<file path="src/rtl/operand_fetch_rf_pkg.sv">
// Shared constants and types for the operand-fetch register file slice.
// The WB_BYPASS_EN option itself is consumed in operand_fetch_rf.sv.
package operand_fetch_rf_pkg;

  localparam int DATA_W = 16;
  localparam int NREGS  = 8;
  localparam int ADDR_W = $clog2(NREGS);
  localparam int CNT_W  = ADDR_W + 1;

  typedef logic [ADDR_W-1:0] reg_idx_t;
  typedef logic [DATA_W-1:0] data_t;
  typedef logic [CNT_W-1:0]  cnt_t;

  localparam reg_idx_t REG_ZERO = '0;

  function automatic cnt_t popcount(input logic [NREGS-1:0] v);
    cnt_t cnt;
    cnt = '0;
    for (int i = 0; i < NREGS; i++) begin
      cnt = cnt + cnt_t'(v[i]);
    end
    return cnt;
  endfunction

endpackage

</file>
<file path="src/rtl/operand_fetch_rf_if.sv">
// Decode / write-back facing bus of the operand-fetch register file.
// Handshake: decode holds rd_req and its fields; the request is taken in any cycle where stall=0 and flush=0.
interface operand_fetch_rf_if;
  import operand_fetch_rf_pkg::*;

  logic     wb_en;
  reg_idx_t wb_addr;
  data_t    wb_data;
  logic     rd_req;
  reg_idx_t rs_addr;
  reg_idx_t rt_addr;
  logic     dst_vld;
  reg_idx_t dst_addr;
  logic     flush;
  logic     stall;
  logic     op_valid;
  data_t    rs_data;
  data_t    rt_data;
  cnt_t     pend_cnt;

  modport master (
    output wb_en, wb_addr, wb_data, rd_req, rs_addr, rt_addr, dst_vld, dst_addr, flush,
    input  stall, op_valid, rs_data, rt_data, pend_cnt
  );

  modport slave (
    input  wb_en, wb_addr, wb_data, rd_req, rs_addr, rt_addr, dst_vld, dst_addr, flush,
    output stall, op_valid, rs_data, rt_data, pend_cnt
  );

endinterface

</file>
<file path="src/rtl/operand_fetch_rf_scoreboard.sv">
// Pending-destination scoreboard: flush beats everything, a set beats a clear on the same index.
// pend_cnt is registered alongside the pending vector so it always matches it.
module operand_fetch_rf_scoreboard
  import operand_fetch_rf_pkg::*;
(
  input  logic             clk,
  input  logic             reset,
  input  logic             clr_en,
  input  reg_idx_t         clr_idx,
  input  logic             set_en,
  input  reg_idx_t         set_idx,
  input  logic             flush,
  output logic [NREGS-1:0] pending,
  output cnt_t             pend_cnt
);

  logic [NREGS-1:0] pending_nxt;

  always_comb begin
    pending_nxt = pending;
    if (clr_en) pending_nxt[clr_idx] = 1'b0;
    if (set_en) pending_nxt[set_idx] = 1'b1;
    pending_nxt[REG_ZERO] = 1'b0;
    if (flush) pending_nxt = '0;
  end

  always_ff @(posedge clk or negedge reset) begin
    if (!reset) begin
      pending  <= '0;
      pend_cnt <= '0;
    end else begin
      pending  <= pending_nxt;
      pend_cnt <= popcount(pending_nxt);
    end
  end

endmodule

</file>
<file path="src/rtl/operand_fetch_rf.sv">
// Register file with two registered operand reads and RAW stall against in-flight destinations.
// Optional `WB_BYPASS_EN forwards a same-cycle write-back into the operands and suppresses its stall.
module operand_fetch_rf
  import operand_fetch_rf_pkg::*;
(
  input logic               clk,
  input logic               reset,
  operand_fetch_rf_if.slave bus
);

  data_t            regs [NREGS];
  logic [NREGS-1:0] pending;
  logic             haz_rs;
  logic             haz_rt;
  logic             accept;
  data_t            rs_rd;
  data_t            rt_rd;

  function automatic data_t read_port(input reg_idx_t idx, input data_t arr_val);
    data_t v;
    v = arr_val;
`ifdef WB_BYPASS_EN
    if (bus.wb_en && bus.wb_addr == idx) v = bus.wb_data;
`endif
    if (idx == REG_ZERO) v = '0;
    return v;
  endfunction

  function automatic logic hazard(input reg_idx_t idx);
    logic h;
    h = pending[idx] && (idx != REG_ZERO);
`ifdef WB_BYPASS_EN
    // The write-back landing this cycle satisfies the dependency through the bypass.
    if (bus.wb_en && bus.wb_addr == idx) h = 1'b0;
`endif
    return h;
  endfunction

  always_comb begin
    haz_rs    = hazard(bus.rs_addr);
    haz_rt    = hazard(bus.rt_addr);
    bus.stall = bus.rd_req && !bus.flush && (haz_rs || haz_rt);
    accept    = bus.rd_req && !bus.stall && !bus.flush;
    rs_rd     = read_port(bus.rs_addr, regs[bus.rs_addr]);
    rt_rd     = read_port(bus.rt_addr, regs[bus.rt_addr]);
  end

  always_ff @(posedge clk or negedge reset) begin
    if (!reset) begin
      for (int i = 0; i < NREGS; i++) regs[i] <= '0;
    end else if (bus.wb_en && bus.wb_addr != REG_ZERO) begin
      regs[bus.wb_addr] <= bus.wb_data;
    end
  end

  // Operands hold their last values when nothing is accepted.
  always_ff @(posedge clk or negedge reset) begin
    if (!reset) begin
      bus.op_valid <= 1'b0;
      bus.rs_data  <= '0;
      bus.rt_data  <= '0;
    end else begin
      bus.op_valid <= accept;
      if (accept) begin
        bus.rs_data <= rs_rd;
        bus.rt_data <= rt_rd;
      end
    end
  end

  operand_fetch_rf_scoreboard u_scoreboard (
    .clk      (clk),
    .reset    (reset),
    .clr_en   (bus.wb_en),
    .clr_idx  (bus.wb_addr),
    .set_en   (accept && bus.dst_vld),
    .set_idx  (bus.dst_addr),
    .flush    (bus.flush),
    .pending  (pending),
    .pend_cnt (bus.pend_cnt)
  );

endmodule

</file>
<file path="src/flat_wrapper.sv">
// flat-port wrapper written by rule: the top's interface ports become plain ports
module operand_fetch_rf_flat import operand_fetch_rf_pkg::*;
  (clk, reset, bus_wb_en, bus_wb_addr, bus_wb_data, bus_rd_req, bus_rs_addr, bus_rt_addr, bus_dst_vld, bus_dst_addr, bus_flush, bus_stall, bus_op_valid, bus_rs_data, bus_rt_data, bus_pend_cnt);
  operand_fetch_rf_if bus_i ();
  input logic clk;
  input logic reset;
  input wire logic [$bits(bus_i.wb_en)-1:0] bus_wb_en;
  input wire logic [$bits(bus_i.wb_addr)-1:0] bus_wb_addr;
  input wire logic [$bits(bus_i.wb_data)-1:0] bus_wb_data;
  input wire logic [$bits(bus_i.rd_req)-1:0] bus_rd_req;
  input wire logic [$bits(bus_i.rs_addr)-1:0] bus_rs_addr;
  input wire logic [$bits(bus_i.rt_addr)-1:0] bus_rt_addr;
  input wire logic [$bits(bus_i.dst_vld)-1:0] bus_dst_vld;
  input wire logic [$bits(bus_i.dst_addr)-1:0] bus_dst_addr;
  input wire logic [$bits(bus_i.flush)-1:0] bus_flush;
  output wire logic [$bits(bus_i.stall)-1:0] bus_stall;
  output wire logic [$bits(bus_i.op_valid)-1:0] bus_op_valid;
  output wire logic [$bits(bus_i.rs_data)-1:0] bus_rs_data;
  output wire logic [$bits(bus_i.rt_data)-1:0] bus_rt_data;
  output wire logic [$bits(bus_i.pend_cnt)-1:0] bus_pend_cnt;
  assign bus_i.wb_en = bus_wb_en;
  assign bus_i.wb_addr = bus_wb_addr;
  assign bus_i.wb_data = bus_wb_data;
  assign bus_i.rd_req = bus_rd_req;
  assign bus_i.rs_addr = bus_rs_addr;
  assign bus_i.rt_addr = bus_rt_addr;
  assign bus_i.dst_vld = bus_dst_vld;
  assign bus_i.dst_addr = bus_dst_addr;
  assign bus_i.flush = bus_flush;
  assign bus_stall = bus_i.stall;
  assign bus_op_valid = bus_i.op_valid;
  assign bus_rs_data = bus_i.rs_data;
  assign bus_rt_data = bus_i.rt_data;
  assign bus_pend_cnt = bus_i.pend_cnt;
  operand_fetch_rf u_core (.clk(clk), .reset(reset), .bus(bus_i));
endmodule
</file>
<file path="config.mk">
export PLATFORM = asap7
export DESIGN_NAME = operand_fetch_rf_flat
export DESIGN_NICKNAME = d
export VERILOG_FILES = /design/src/rtl/operand_fetch_rf_pkg.sv /design/src/rtl/operand_fetch_rf_if.sv /design/src/rtl/operand_fetch_rf_scoreboard.sv /design/src/rtl/operand_fetch_rf.sv /design/src/flat_wrapper.sv
export SDC_FILE = /design/constraint.sdc
export NUM_CORES = 1
export LEC_CHECK = 0
export BUFFER_PORTS_ARGS = -buffer_cell BUFx3_ASAP7_75t_R
export CORE_MARGIN = 1
export CORE_UTILIZATION = 28
export CORNER = BC
export CTS_BUF_LIST = BUFx8_ASAP7_75t_R
export CTS_CLUSTER_DIAMETER = 15
export DETAILED_ROUTE_END_ITERATION = 10
export PLACE_DENSITY = 0.43
export SLEW_MARGIN = 15
export SYNTH_ARGS = -nofsm -noshare
export SYNTH_HDL_FRONTEND = slang
export SYNTH_SLANG_ARGS = --single-unit
export TNS_END_PERCENT = 5
</file>
<file path="constraint.sdc">
# times in ps, capacitances in fF
create_clock -name clk -period 435 [get_ports clk]
set_input_delay 21.75 -clock clk [delete_from_list [all_inputs] [get_ports clk]]
set_output_delay 21.75 -clock clk [all_outputs]
set_load 10 [all_outputs]
</file>
# Yosys cells after proc, flatten, opt, wreduce, memory -nomap -nowiden
# Index checks and enable logic that the tools add are counted.
# W data, S select, Z words.
# word_totals
in_bits	34
ff_bits	173
# classes
n_lt_le_gt_ge	10
add_sub_neg	7
bitwise	6
n_reduce_logical	19
n_mux	22
# op_table
cell	count
$bwmux W128	1
$mux W16	7
$bmux W16 S3	2
$demux W16 S3	1
$mux W8	3
$add A4 B1 Y4	4
$lt A3 B4 Y1 const B	4
$ge A4 B4 Y1 const B	3
$not A3 Y4	3
$logic_and A1 B1 Y1	11
$reduce_bool A3 Y1	3
$and A8 B8 Y8	1
$not A8 Y8	1
$or A8 B8 Y8	1
$bmux W1 S3	2
$demux W1 S3	2
$ge A3 B1 Y1 const B	2
$logic_not A3 Y1	2
$add A3 B1 Y4	1
$lt A4 B1 Y1 const B	1
$mux W1	4
$add A2 B1 Y3	1
$add A1 B1 Y2	1
$logic_not A1 Y1	2
$logic_or A1 B1 Y1	1

# Logic depth before layout (Yosys ltp)
# Gate-level depths: netlist of run 1.
# logic_depth
depth_word	18
mapped_depth	16
depth_no_buf	14

# Cells and area by module
# Synthesis of run 1 repeated with hierarchy kept, for this count alone.
# hier_totals
cells_unflattened	984
hier_area_um2	135.142
# by_module_without_submodules
mod	seq_area_each_um2	instances	area_per_inst_um2	cells_each
operand_fetch_rf	54.967	1	126.132	913
operand_fetch_rf_scoreboard	3.791	1	9.010	71

# Worst setup path before layout of run 1
# No wires, ideal clock.
# synth_path
path_kind	reg-to-reg
from	register u_core.u_scoreboard.pending[1]
to	register u_core.u_scoreboard.pend_cnt[1]
setup_ps	14.9
setup_slack_ps	80.7
required_ps	420.1
path_stages_with_launch	16
arrival_ps	339.4
synth_period_minus_slack_ps	354.3
cell_sequence	DFFASRHQNx1 NOR2x1 AO21x1 AO221x1 AO221x2 BUFx6f OR5x1 NAND2x1 FAx1 INVx1 FAx1 INVx1 FAx1 INVx1 FAx1 INVx1
# synth_lines
item	line_no	rtl
start, declared	operand_fetch_rf_scoreboard.sv:13	output logic [NREGS-1:0] pending,
start signal, assigned	operand_fetch_rf_scoreboard.sv:32	pending <= pending_nxt;
$bmux W1 S3	operand_fetch_rf.sv:31	h = pending[idx] && (idx != REG_ZERO);
$mux W1 (not written as such)	operand_fetch_rf.sv:31	
$logic_and A1 B1 Y1	operand_fetch_rf.sv:31	
$logic_or A1 B1 Y1 *	operand_fetch_rf.sv:42	bus.stall = bus.rd_req && !bus.flush && (haz_rs || haz_rt);
$logic_and A1 B1 Y1 *	operand_fetch_rf.sv:42	
$logic_not A1 Y1 *	operand_fetch_rf.sv:43	accept = bus.rd_req && !bus.stall && !bus.flush;
$logic_and A1 B1 Y1 * (2 in series)	operand_fetch_rf.sv:43	
$logic_and A1 B1 Y1 *	operand_fetch_rf.sv:76	.set_en (accept && bus.dst_vld),
$mux W8 *	operand_fetch_rf_scoreboard.sv:22	if (set_en) pending_nxt[set_idx] = 1'b1;
$mux W8 *	operand_fetch_rf_scoreboard.sv:24	if (flush) pending_nxt = '0;
named net u_core.u_scoreboard.pending_nxt[2]	operand_fetch_rf_scoreboard.sv:17	logic [NREGS-1:0] pending_nxt;
$add A2 B1 Y3 *	operand_fetch_rf_pkg.sv:20	cnt = cnt + cnt_t'(v[i]);
$add A3 B1 Y4 *	operand_fetch_rf_pkg.sv:20	
$add A4 B1 Y4 * (4 in series)	operand_fetch_rf_pkg.sv:20	
end signal, assigned	operand_fetch_rf_scoreboard.sv:33	pend_cnt <= popcount(pending_nxt);
end, declared	operand_fetch_rf_scoreboard.sv:14	output cnt_t pend_cnt
# The timed path passes the listed nets; every way through them passes the cells marked *. The select of a mux whose other input is x is not followed.
# A chain may end at the register's enable or synchronous reset.

# Worst setup path in the final report of run 1
# Same ends and word-level chain as after synthesis.

==> results of run 1 <==
[cell usage after synthesis, types with 2 or more instances]
master,instances
OR5x1,9
FAx1,4
OAI21x1,3
AO221x1,34
OR4x1,2
BUFx3,7
DFFASRHQNx1,155
NAND2x1,70
AND4x1,5
AO21x1,180
AOI22x1,2
AND2x2,41
INVx1,125
OA211x2,64
NOR2x1,113
BUFx2,61
OA21x2,34
OR3x1,39
[final cells by class]
type	instances	area (µm²)
tie cells	156	6.82
well taps	156	4.55
multi-input cells	603	58.2
inverters	127	5.60
clock buffers	18	3.15
clock inverters	14	1.39
fillers	2184	299
flip-flops and latches	155	58.8
repair buffers	139	11.5
[worst paths after layout]
path                       depth (start not counted)                               to  slack [ps]                      startpoint
hold reg to reg                                    2            u_core.bus.rs_data[5]          49           u_core.bus.rs_data[5]
min in group clk                                   3                  u_core.regs[50]           3                  bus_wb_data[2]
hold / removal                                     2                  u_core.regs[33]           1                           reset
setup reg to reg                                  15  u_core.u_scoreboard.pend_cnt[1]          62  u_core.u_scoreboard.pending[1]
setup / recovery                                  15  u_core.u_scoreboard.pend_cnt[1]          62  u_core.u_scoreboard.pending[1]
max in group asynchronous                          3                  u_core.regs[41]         315                           reset
[power by group through the flow]
stage	clock network, µW	registers, µW	logic, µW
floorplan	0	687	502
global placement	0	695	622
detailed placement	0	694	623
CTS	441	684	633
global route	457	690	660
finish	431	684	631
[per-stage QoR]
stage	cells	hold slack [ps]	area, µm²
final	1368	1.23	150
after global routing	1368	0.120	150
after CTS	1368	0.0171	150
after detailed placement	1288	42.7	142
after global placement	1288	42.8	142
after floorplan	1110	4.85	135
[layer usage]
| metal | global-route usage, % | vias up | share of wire, % |
|---|---|---|---|
| M6 | 0 | 0 | 0 |
| M7 | 0 | - | 0 |
| M2 | 20.9 | 5554 | 48 |
| M5 | 2.29 | 0 | 2.9 |
| M4 | 1.65 | 72 | 6.5 |
| M3 | 13.3 | 473 | 43 |
| M1 | - | 3541 | - |
[sequential cells by signal, summed over array words and instances, names as in the netlist]
register / count
u_core.bus.rt_data: 16
u_core.bus.rs_data: 16
u_core.regs: 112
u_core.bus.op_valid: 1
u_core.u_scoreboard.pend_cnt: 3
u_core.u_scoreboard.pending: 7
[timing repair]
item / 4_1_cts / 5_1_grt
hold buffers: 48 / 0
gates resized for setup: 0 / 0
endpoints found under the hold margin: 149 / 0
[logic make-up (layout without fill, tap and decap cells)]
family	after synthesis	after routing
compound gates	319	319
fa+ha+maj	4	4
other cells	2	156
buf+inv	196	298
flops	155	155
simple gates	280	280
==> out/results.ini, run 1 <==
[drt]
dr.pass1.iters = 4
remaining_drc_errors = 0
wl_m2_mm = 1.67
route.vias.total = 9640
wl_m4_um = 226
drt-total-wl_mm = 3.50
drtIter0Drc = 277
wl_per_cell_um = 2.56
antenna_left = 0
wl_m3_mm = 1.50
via_per_inst = 7.05

[placed_design]
hpwlAfterDp_mm = 2.30
place_ws_ps = 49.5
place_congestion = 0.551
port_buffers = 70

[timing]
fmax_mhz = 2680
setup_violations = 0
post-route-period-util_pct = 85.8
setup_slack_ps = 61.7
worst_pin_slew_ps = 186
drv_slew = 0
period_minus_slack_ps = 373
finalHoldViolCount = 0
max-slew-margin-rel_pct = 41.9
setup_tns_ps = 0
rsz0062_at_grt = false
fin_skew_ps = 4.17

[logic_synthesis]
synth_ff_type = DFFASRHQNx1
synthTopCellsByArea = DFFASRHQNx1 (46%), AO21x1 (12%), NOR2x1 (7.7%)
synthDistinctLibCells = 26
synth-async-reset-ratio_pct = 100
synth-adder-area-share_pct = 0.638
synth_simple_gate_area_share_pct = 19.4
ys_warn_count = 1
synth_compound_area_share_pct = 25.5
avgSynthCellArea_um2 = 0.134
synth_top_area_share_pct = 45.9
netlist_area_um2 = 128
synth_xor_area_share_pct = 0
yosysTopAreaCell = DFFASRHQNx1
synth-seq-cells = 155
synth_comb_area_leader = compound AO/OA/AOI/OAI gates
synthCells = 956
ys_seq_area_share_pct = 45.9

[cts]
clk_path_buf_depth = 2
cts_buffers = 17
cts_setup_buffers = 0
cts_tree = built
clock_latency_ps = 52
htreeDepth = 4
clk_pin_slew_worst_paths_ps = 14
cts_root_buffer = BUFx8
cts_sinks = 155

[cells_and_area]
final_common_cell = AO21x1
syn_to_final_growth_pct = 17.3
diodes = 0
drive_above_1_share_pct = 25.7
final_util_pct = 33.4
num-nets-final = 1237
final_cell_mix = AO21x1 (180), DFFASRHQNx1 (155), TIEHIx1 (155)

[critical_path]
crit_chain = NOR2x1 -> AO21x1 -> AO221x1 -> AO221x2 -> OR5x1 -> BUFx2 -> NAND2x1 -> FAx1 -> INVx1 -> FAx1 -> INVx1 -> FAx1 -> INVx1 -> FAx1 -> INVx1
worstPathMaxFanout = 8
critPathLaunchType = flop
cp.arrival_ps = 410
end_kind = flop
cp_slowest_stage_delay_ps = 49
cp_num_buf_inv = 5
required_ps = 471
crit_family = adder cells
criticalPathCategory = reg2reg
crit_slowest_cell = DFFASRHQNx1

[floorplan]
die_h_um = 23.4
io_pins = 72
fp.dieW_um = 23.4
start_util_pct = 28.5
fp.coreArea_um2 = 449
die-area_um2 = 546
rows = 78

[outcome]
status = completed

[power]
sw_frac_of_total_pct = 37.3
leakage_uw = 0.0710
vdd_drop_max_mv = 3.84
combPwrFrac_pct = 36.1
p_per_area_nw_per_um2 = 11600
p_sw_uw = 651
fin_total_pwr_uw = 1740
clkPwrFrac_pct = 24.7
p_seq_share_pct = 39.2
p_int_uw = 1090

[grt]
grt_overflow = 0
grt_usage_pct = 7.70
grt_max_degree = 63
grt_pass1_vias = 8183
grt_pass1_wl_mm = 5.14

[job]
max-cap-violations = 0

[min_path]
hp-class = in2async

(Power assumes the default switching activity.)
==> run 2: changes to the inputs <==
--- a/config.mk
+++ b/config.mk
@@ -7,12 +7,13 @@
 export LEC_CHECK = 0
 export BUFFER_PORTS_ARGS = -buffer_cell BUFx3_ASAP7_75t_R
 export CORE_MARGIN = 1
-export CORE_UTILIZATION = 28
+export CORE_UTILIZATION = 25
 export CORNER = BC
 export CTS_BUF_LIST = BUFx8_ASAP7_75t_R
 export CTS_CLUSTER_DIAMETER = 15
 export DETAILED_ROUTE_END_ITERATION = 10
-export PLACE_DENSITY = 0.43
+export HOLD_SLACK_MARGIN = 5.0
+export PLACE_DENSITY = 0.38
 export SLEW_MARGIN = 15
 export SYNTH_ARGS = -nofsm -noshare
 export SYNTH_HDL_FRONTEND = slang
==> run 2 against run 1 <==
Clock power hardly changed. Routed wire length is 4.8% higher. Sequential share of layout area is 0.091 points lower. Global-route usage is 0.36 points lower. Worst hold slack better by 8.2 ps. Via count is 0.40% lower. Highest routed layer unchanged. Combinational power hardly changed. First-iteration DRC count is 1.1% higher. Sequential power hardly changed. Die area is 11% higher. Final cell count is 0.88% higher.
==> out/results.ini, run 2 (synthesis results as in run 1) <==
[outcome]
status = completed  ; unchanged

[min_path]
hold_start = bus_dst_addr[1]
hp-class = in2reg  ; was in2async

[cells_and_area]
postLayoutCellArea_um2 = 150  ; about the same
final_util_pct = 29.7  ; was 33.4%
reg_top3 = u_core.regs x112, u_core.bus.rs_data x16, u_core.bus.rt_data x16  ; unchanged
final_common_cell = AO21x1  ; unchanged
syn_to_final_growth_pct = 17.5  ; was 17.3%
largest_reg_flops = 112  ; unchanged
num-nets-final = 1239  ; was 1237
diodes = 0  ; unchanged
drive_above_1_share_pct = 25.9  ; was 25.7%
largest-register = u_core.regs  ; unchanged
stdcell_count = 1380  ; was 1368
final_cell_mix = AO21x1 (180), DFFASRHQNx1 (155), TIEHIx1 (155)  ; unchanged

[job]
max-cap-violations = 0  ; unchanged

[drt]
wl_per_cell_um = 2.66  ; was 2.56 µm
remaining_drc_errors = 0  ; unchanged
dr.pass1.iters = 4  ; unchanged
route.vias.total = 9601  ; was 9640
drt-total-wl_mm = 3.67  ; was 3.50 mm
via_per_inst = 6.96  ; was 7.05
drtIter0Drc = 280  ; was 277
antenna_left = 0  ; unchanged

[power]
combPwrFrac_pct = 36.1  ; about the same
leakage_uw = 0.0713  ; was 0.0710 µW
p_per_area_nw_per_um2 = 11600  ; about the same
p_sw_uw = 654  ; was 651 µW
p_int_uw = 1090  ; about the same
p_seq_share_pct = 39.1  ; was 39.2%
sw_frac_of_total_pct = 37.4  ; was 37.3%
vdd_drop_max_mv = 3.02  ; was 3.84 mV
clkPwrFrac_pct = 24.8  ; was 24.7%

[timing]
drv_slew = 0  ; unchanged
rsz0062_at_grt = false  ; unchanged
setup_tns_ps = 0  ; unchanged
worst_pin_slew_ps = 205  ; was 186 ps
setup_slack_ps = 60.3  ; was 61.7 ps
fin_skew_ps = 4.30  ; was 4.17 ps
period_minus_slack_ps = 375  ; was 373 ps
fmax_mhz = 2670  ; was 2680 MHz
max-slew-margin-rel_pct = 36.0  ; was 41.9%
post-route-period-util_pct = 86.1  ; was 85.8%
finalHoldViolCount = 0  ; unchanged
setup_violations = 0  ; unchanged

[placed_design]
place_ws_ps = 29.5  ; was 49.5 ps
port_buffers = 70  ; unchanged
dpl_cell_area_um2 = 142  ; about the same
dpl.cell_count = 1298  ; was 1288
hpwlAfterDp_mm = 2.34  ; was 2.30 mm
place_congestion = 0.550  ; was 0.551

[floorplan]
die_h_um = 24.6  ; was 23.4 µm
io_pins = 72  ; unchanged
die-area_um2 = 606  ; was 546 µm²
start_util_pct = 25.3  ; was 28.5%
fp.dieW_um = 24.6  ; was 23.4 µm
rows = 83  ; was 78
fp.coreArea_um2 = 506  ; was 449 µm²

[cts]
clock_latency_ps = 51  ; was 52 ps
cts_sinks = 155  ; unchanged
cts-hold-fix-buffers = 50  ; was 48
cts_resized = 0  ; unchanged
cts_tree = built  ; unchanged
clk_pin_slew_worst_paths_ps = 16  ; was 14 ps
cts_buffers = 17  ; unchanged
cts_setup_buffers = 0  ; unchanged
clk_path_buf_depth = 2  ; unchanged
htreeDepth = 4  ; unchanged
cts_root_buffer = BUFx8  ; unchanged

[critical_path]
rr_startpoint = u_core.u_scoreboard.pending[1]  ; unchanged
critPathLaunchType = flop  ; unchanged
required_ps = 471  ; about the same
crit_slowest_cell = DFFASRHQNx1  ; unchanged
crit_chain = NOR2x1 -> AO21x1 -> AO221x1 -> AO221x2 -> BUFx3 -> OAI21x1 -> FAx1 -> INVx1 -> FAx1 -> INVx1 -> FAx1 -> INVx1 -> FAx1 -> INVx1  ; was NOR2x1 -> AO21x1 -> AO221x1 -> AO221x2 -> OR5x1 -> BUFx2 -> NAND2x1 -> FAx1 -> INVx1 -> FAx1 -> INVx1 -> FAx1 -> INVx1 -> FAx1 -> INVx1
cp.arrival_ps = 410  ; about the same
cp_slowest_stage_delay_ps = 50  ; was 49 ps
worstSetupStartpoint = u_core.u_scoreboard.pending[1]  ; unchanged
end_kind = flop  ; unchanged
worstPathMaxFanout = 39  ; was 8
criticalPathCategory = reg2reg  ; unchanged

[grt]
grt_pass1_vias = 8489  ; was 8183
grt_overflow = 0  ; unchanged
grt_max_degree = 82  ; was 63
grt_pass1_wl_mm = 5.38  ; was 5.14 mm
grt_usage_pct = 7.34  ; was 7.70%

-- run 2: changes by cell type in the layout (fill, tap and decap cells not counted) --
cell          change
BUFx2             +2
BUFx3             -2
INVx3             -1
INVx5             +1
BUFx6f            +2
INVx4             +1
CKINVDCx5p33      -1
-- run 2: path summary, 6_finish.rpt --
| path | slack (ps) | cells past startpoint | to |
|---|---|---|---|
| max in group asynchronous | 370 | 4 | u_core.bus.rt_data[5] |
| max | 60 | 14 | u_core.u_scoreboard.pend_cnt[1] |
| min reg2reg | 49 | 2 | u_core.bus.rt_data[1] |
| min | 9 | 4 | u_core.u_scoreboard.pending[1] |
| min in group asynchronous | 11 | 4 | u_core.regs[47] |
| max reg2reg | 60 | 14 | u_core.u_scoreboard.pend_cnt[1] |
-- run 2: critical path: cells and delay by family (launching register included) --
| family | cells | cell delay (ps) |
|---|---|---|
| AOI/OAI and AO/OA | 4 | 95 |
| adders and majority gates | 4 | 109 |
| buffers and inverters | 5 | 87 |
| DFF | 1 | 50 |
| and+or+nand+nor | 1 | 12 |
-- run 2: per-stage QoR --
stage,total power [µW],hold slack (ps)
final,1750,9.41
after global routing,1810,7.19
after CTS,1760,5.20
after detailed placement,1320,28.8
after global placement,1320,28.4
after floorplan,1190,4.85
-- run 2: power by group through the flow --
| stage | combinational (µW) | clock (µW) | sequential, µW |
|---|---|---|---|
| 2_1_floorplan | 502 | 0 | 687 |
| 3_3_place_gp | 621 | 0 | 695 |
| 3_5_place_dp | 622 | 0 | 694 |
| 4_1_cts | 633 | 447 | 684 |
| 5_1_grt | 660 | 462 | 690 |
| 6_report | 630 | 433 | 683 |
-- run 2: per-layer routing --
| metal | vias up | global-route usage [%] | wire (µm) |
|---|---|---|---|
| M1 | 3545 | - | - |
| M2 | 5620 | 19.2 | 1750 |
| M3 | 376 | 13.6 | 1670 |
| M4 | 60 | 1.37 | 175 |
| M5 | 0 | 1.86 | 79 |
| M6 | 0 | 0 | 0 |
| M7 | - | 0 | 0 |
-- run 2: final cells by class --
class,instances,area [µm²]
clock inverters,14,1.18
repair buffers,141,11.7
clock buffers,18,3.15
tie cells,156,6.82
well taps,166,4.84
fillers,2476,356
multi-input cells,603,58.2
flip-flops and latches,155,58.8
inverters,127,5.60
==> run 3: changes to the inputs <==
--- a/config.mk
+++ b/config.mk
@@ -13,6 +13,7 @@
 export CTS_CLUSTER_DIAMETER = 15
 export DETAILED_ROUTE_END_ITERATION = 10
 export HOLD_SLACK_MARGIN = 5.0
+export MAX_ROUTING_LAYER = M5
 export PLACE_DENSITY = 0.38
 export SLEW_MARGIN = 15
 export SYNTH_ARGS = -nofsm -noshare
==> run 3 against run 2 <==
Core utilization down 0.081 points. Die area stayed put. Combinational power about the same. Largest cell class unchanged. Largest power group unchanged.
==> out/results.ini, run 3 (synthesis results as in run 1) <==
[power]
vdd_drop_max_mv = 2.62  ; was 3.02 mV
p_per_area_nw_per_um2 = 11500  ; was 11600 nW/µm²
leakage_uw = 0.0709  ; was 0.0713 µW
fin_total_pwr_uw = 1720  ; was 1750 µW

[timing]
rsz0062_at_grt = false  ; unchanged
setup_violations = 0  ; unchanged
finalHoldViolCount = 0  ; unchanged
worst_pin_slew_ps = 182  ; was 205 ps
max-slew-margin-rel_pct = 43.2  ; was 36.0%
fin_hold_ws_ps = 10.2  ; was 9.41 ps
drv_slew = 0  ; unchanged
fin_skew_ps = 3.98  ; was 4.30 ps
fmax_mhz = 2630  ; was 2670 MHz
period_minus_slack_ps = 380  ; was 375 ps
post-route-period-util_pct = 87.4  ; was 86.1%
setup_tns_ps = 0  ; unchanged

[min_path]
min_path_cells = 4  ; unchanged
hp-class = in2reg  ; unchanged
hold_end = u_core.u_scoreboard.pending[1]  ; unchanged
hold_start = bus_dst_addr[1]  ; unchanged

[drt]
drtIter0Drc = 239  ; was 280
drt-total-wl_mm = 3.67  ; about the same
antenna_left = 0  ; unchanged
wl_per_cell_um = 2.66  ; about the same
remaining_drc_errors = 0  ; unchanged
via_per_inst = 6.86  ; was 6.96
dr.pass1.iters = 4  ; unchanged
route.vias.total = 9458  ; was 9601

[cells_and_area]
n_fill_cell = 2439  ; was 2476
largest-register = u_core.regs  ; unchanged
reg_top3 = u_core.regs x112, u_core.bus.rs_data x16, u_core.bus.rt_data x16  ; unchanged
num-nets-final = 1239  ; unchanged
final_cell_mix = AO21x1 (180), DFFASRHQNx1 (155), TIEHIx1 (155)  ; unchanged
seqCellArea_um2 = 58.8  ; unchanged
largest_reg_flops = 112  ; unchanged
multiInputGateArea_um2 = 58.2  ; unchanged
drive_above_1_share_pct = 25.7  ; was 25.9%
diodes = 0  ; unchanged
stdcell_count = 1379  ; was 1380
final_common_cell = AO21x1  ; unchanged
syn_to_final_growth_pct = 17.2  ; was 17.5%

[floorplan]
rows = 83  ; unchanged
die-area_um2 = 606  ; unchanged
fp.coreArea_um2 = 506  ; unchanged
start_util_pct = 25.3  ; unchanged
fp.dieW_um = 24.6  ; unchanged
die_h_um = 24.6  ; unchanged
io_pins = 72  ; unchanged

[grt]
grt_overflow = 0  ; unchanged
grt_max_degree = 82  ; unchanged
grt_usage_pct = 9.52  ; was 7.34%
grt_pass1_wl_mm = 5.33  ; was 5.38 mm
grt_pass1_vias = 8128  ; was 8489

[critical_path]
end_kind = flop  ; unchanged
cp.arrival_ps = 415  ; was 410 ps
cp_slowest_stage_delay_ps = 50  ; about the same
reg2reg_slack_ps = 55  ; was 60 ps
crit_chain = NOR2x1 -> AO21x1 -> AO221x1 -> AO221x2 -> BUFx3 -> OAI21x1 -> FAx1 -> INVx1 -> FAx1 -> INVx1 -> FAx1 -> INVx1 -> FAx1 -> INVx1  ; unchanged
r2r_end = u_core.u_scoreboard.pend_cnt[1]  ; unchanged
worstPathMaxFanout = 39  ; unchanged
critPathLaunchType = flop  ; unchanged
crit_slowest_cell = DFFASRHQNx1  ; unchanged
reg2reg_depth = 14  ; unchanged
required_ps = 470  ; was 471 ps
rr_startpoint = u_core.u_scoreboard.pending[1]  ; unchanged
criticalPathCategory = reg2reg  ; unchanged

[cts]
clk_pin_slew_worst_paths_ps = 14  ; was 16 ps
cts_buffers = 17  ; unchanged
cts_resized = 0  ; unchanged
cts_tree = built  ; unchanged
clk_path_buf_depth = 2  ; unchanged
cts_setup_buffers = 0  ; unchanged
cts_root_buffer = BUFx8  ; unchanged
clock_latency_ps = 51  ; about the same
cts_sinks = 155  ; unchanged
cts-hold-fix-buffers = 50  ; unchanged
htreeDepth = 4  ; unchanged

[placed_design]
hpwlAfterDp_mm = 2.35  ; was 2.34 mm
port_buffers = 70  ; unchanged
dpl.cell_count = 1298  ; unchanged
place_congestion = 0.595  ; was 0.550

[job]
max-cap-violations = 0  ; unchanged

[outcome]
status = completed  ; unchanged

## run 3: changes by cell type in the layout (fill, tap and decap cells not counted), sizes merged
cell	delta
BUF	-1
## run 3: worst max path at each step
stage                                                  to                            from
final                     u_core.u_scoreboard.pend_cnt[1]  u_core.u_scoreboard.pending[1]
after global routing      u_core.u_scoreboard.pend_cnt[1]  u_core.u_scoreboard.pending[1]
after CTS                 u_core.u_scoreboard.pend_cnt[1]  u_core.u_scoreboard.pending[1]
after detailed placement  u_core.u_scoreboard.pend_cnt[1]                  bus_rt_addr[0]
after global placement    u_core.u_scoreboard.pend_cnt[1]                  bus_rt_addr[0]
after floorplan           u_core.u_scoreboard.pend_cnt[1]  u_core.u_scoreboard.pending[1]
## run 3: final cells by class
cell class / instances / share of cell area, %
multi-input cells: 603 / 38.9
clock inverters: 14 / 0.671
tie cells: 156 / 4.55
well taps: 166 / 3.23
inverters: 127 / 3.73
clock buffers: 17 / 1.98
flip-flops and latches: 155 / 39.2
repair buffers: 141 / 7.78
## run 3: per-stage QoR
step	area, µm²	worst slack (ps)	utilization, %
finish	150	54.9	29.6
global placement	142	26.9	28.1
detailed placement	142	23.8	28.1
global route	150	40.9	29.6
CTS	150	56.1	29.6
floorplan	135	80.7	-
## run 3: report_power, final
group,switching [µW],internal [µW],leakage (µW)
sequential,80.4,604,0.0179
clock,218,191,0.00326
combinational,345,284,0.0497
total,643,1080,0.0709
## run 3: worst max-delay path, delay by kind of cell (launching register included)
kind | cells | cell delay, ps
compound gates | 4 | 96
buf+inv | 5 | 88
fa+ha+maj | 4 | 115
simple gates | 1 | 12
flops | 1 | 50
## run 3: per-layer routing
layer | vias to the layer above | global-route usage (%) | wire [µm]
M7 | - | - | 0
M6 | 0 | - | 0
M5 | 0 | 1.89 | 81
M4 | 70 | 1.29 | 167
M3 | 362 | 13.4 | 1650
M2 | 5483 | 19.3 | 1770
M1 | 3543 | - | -
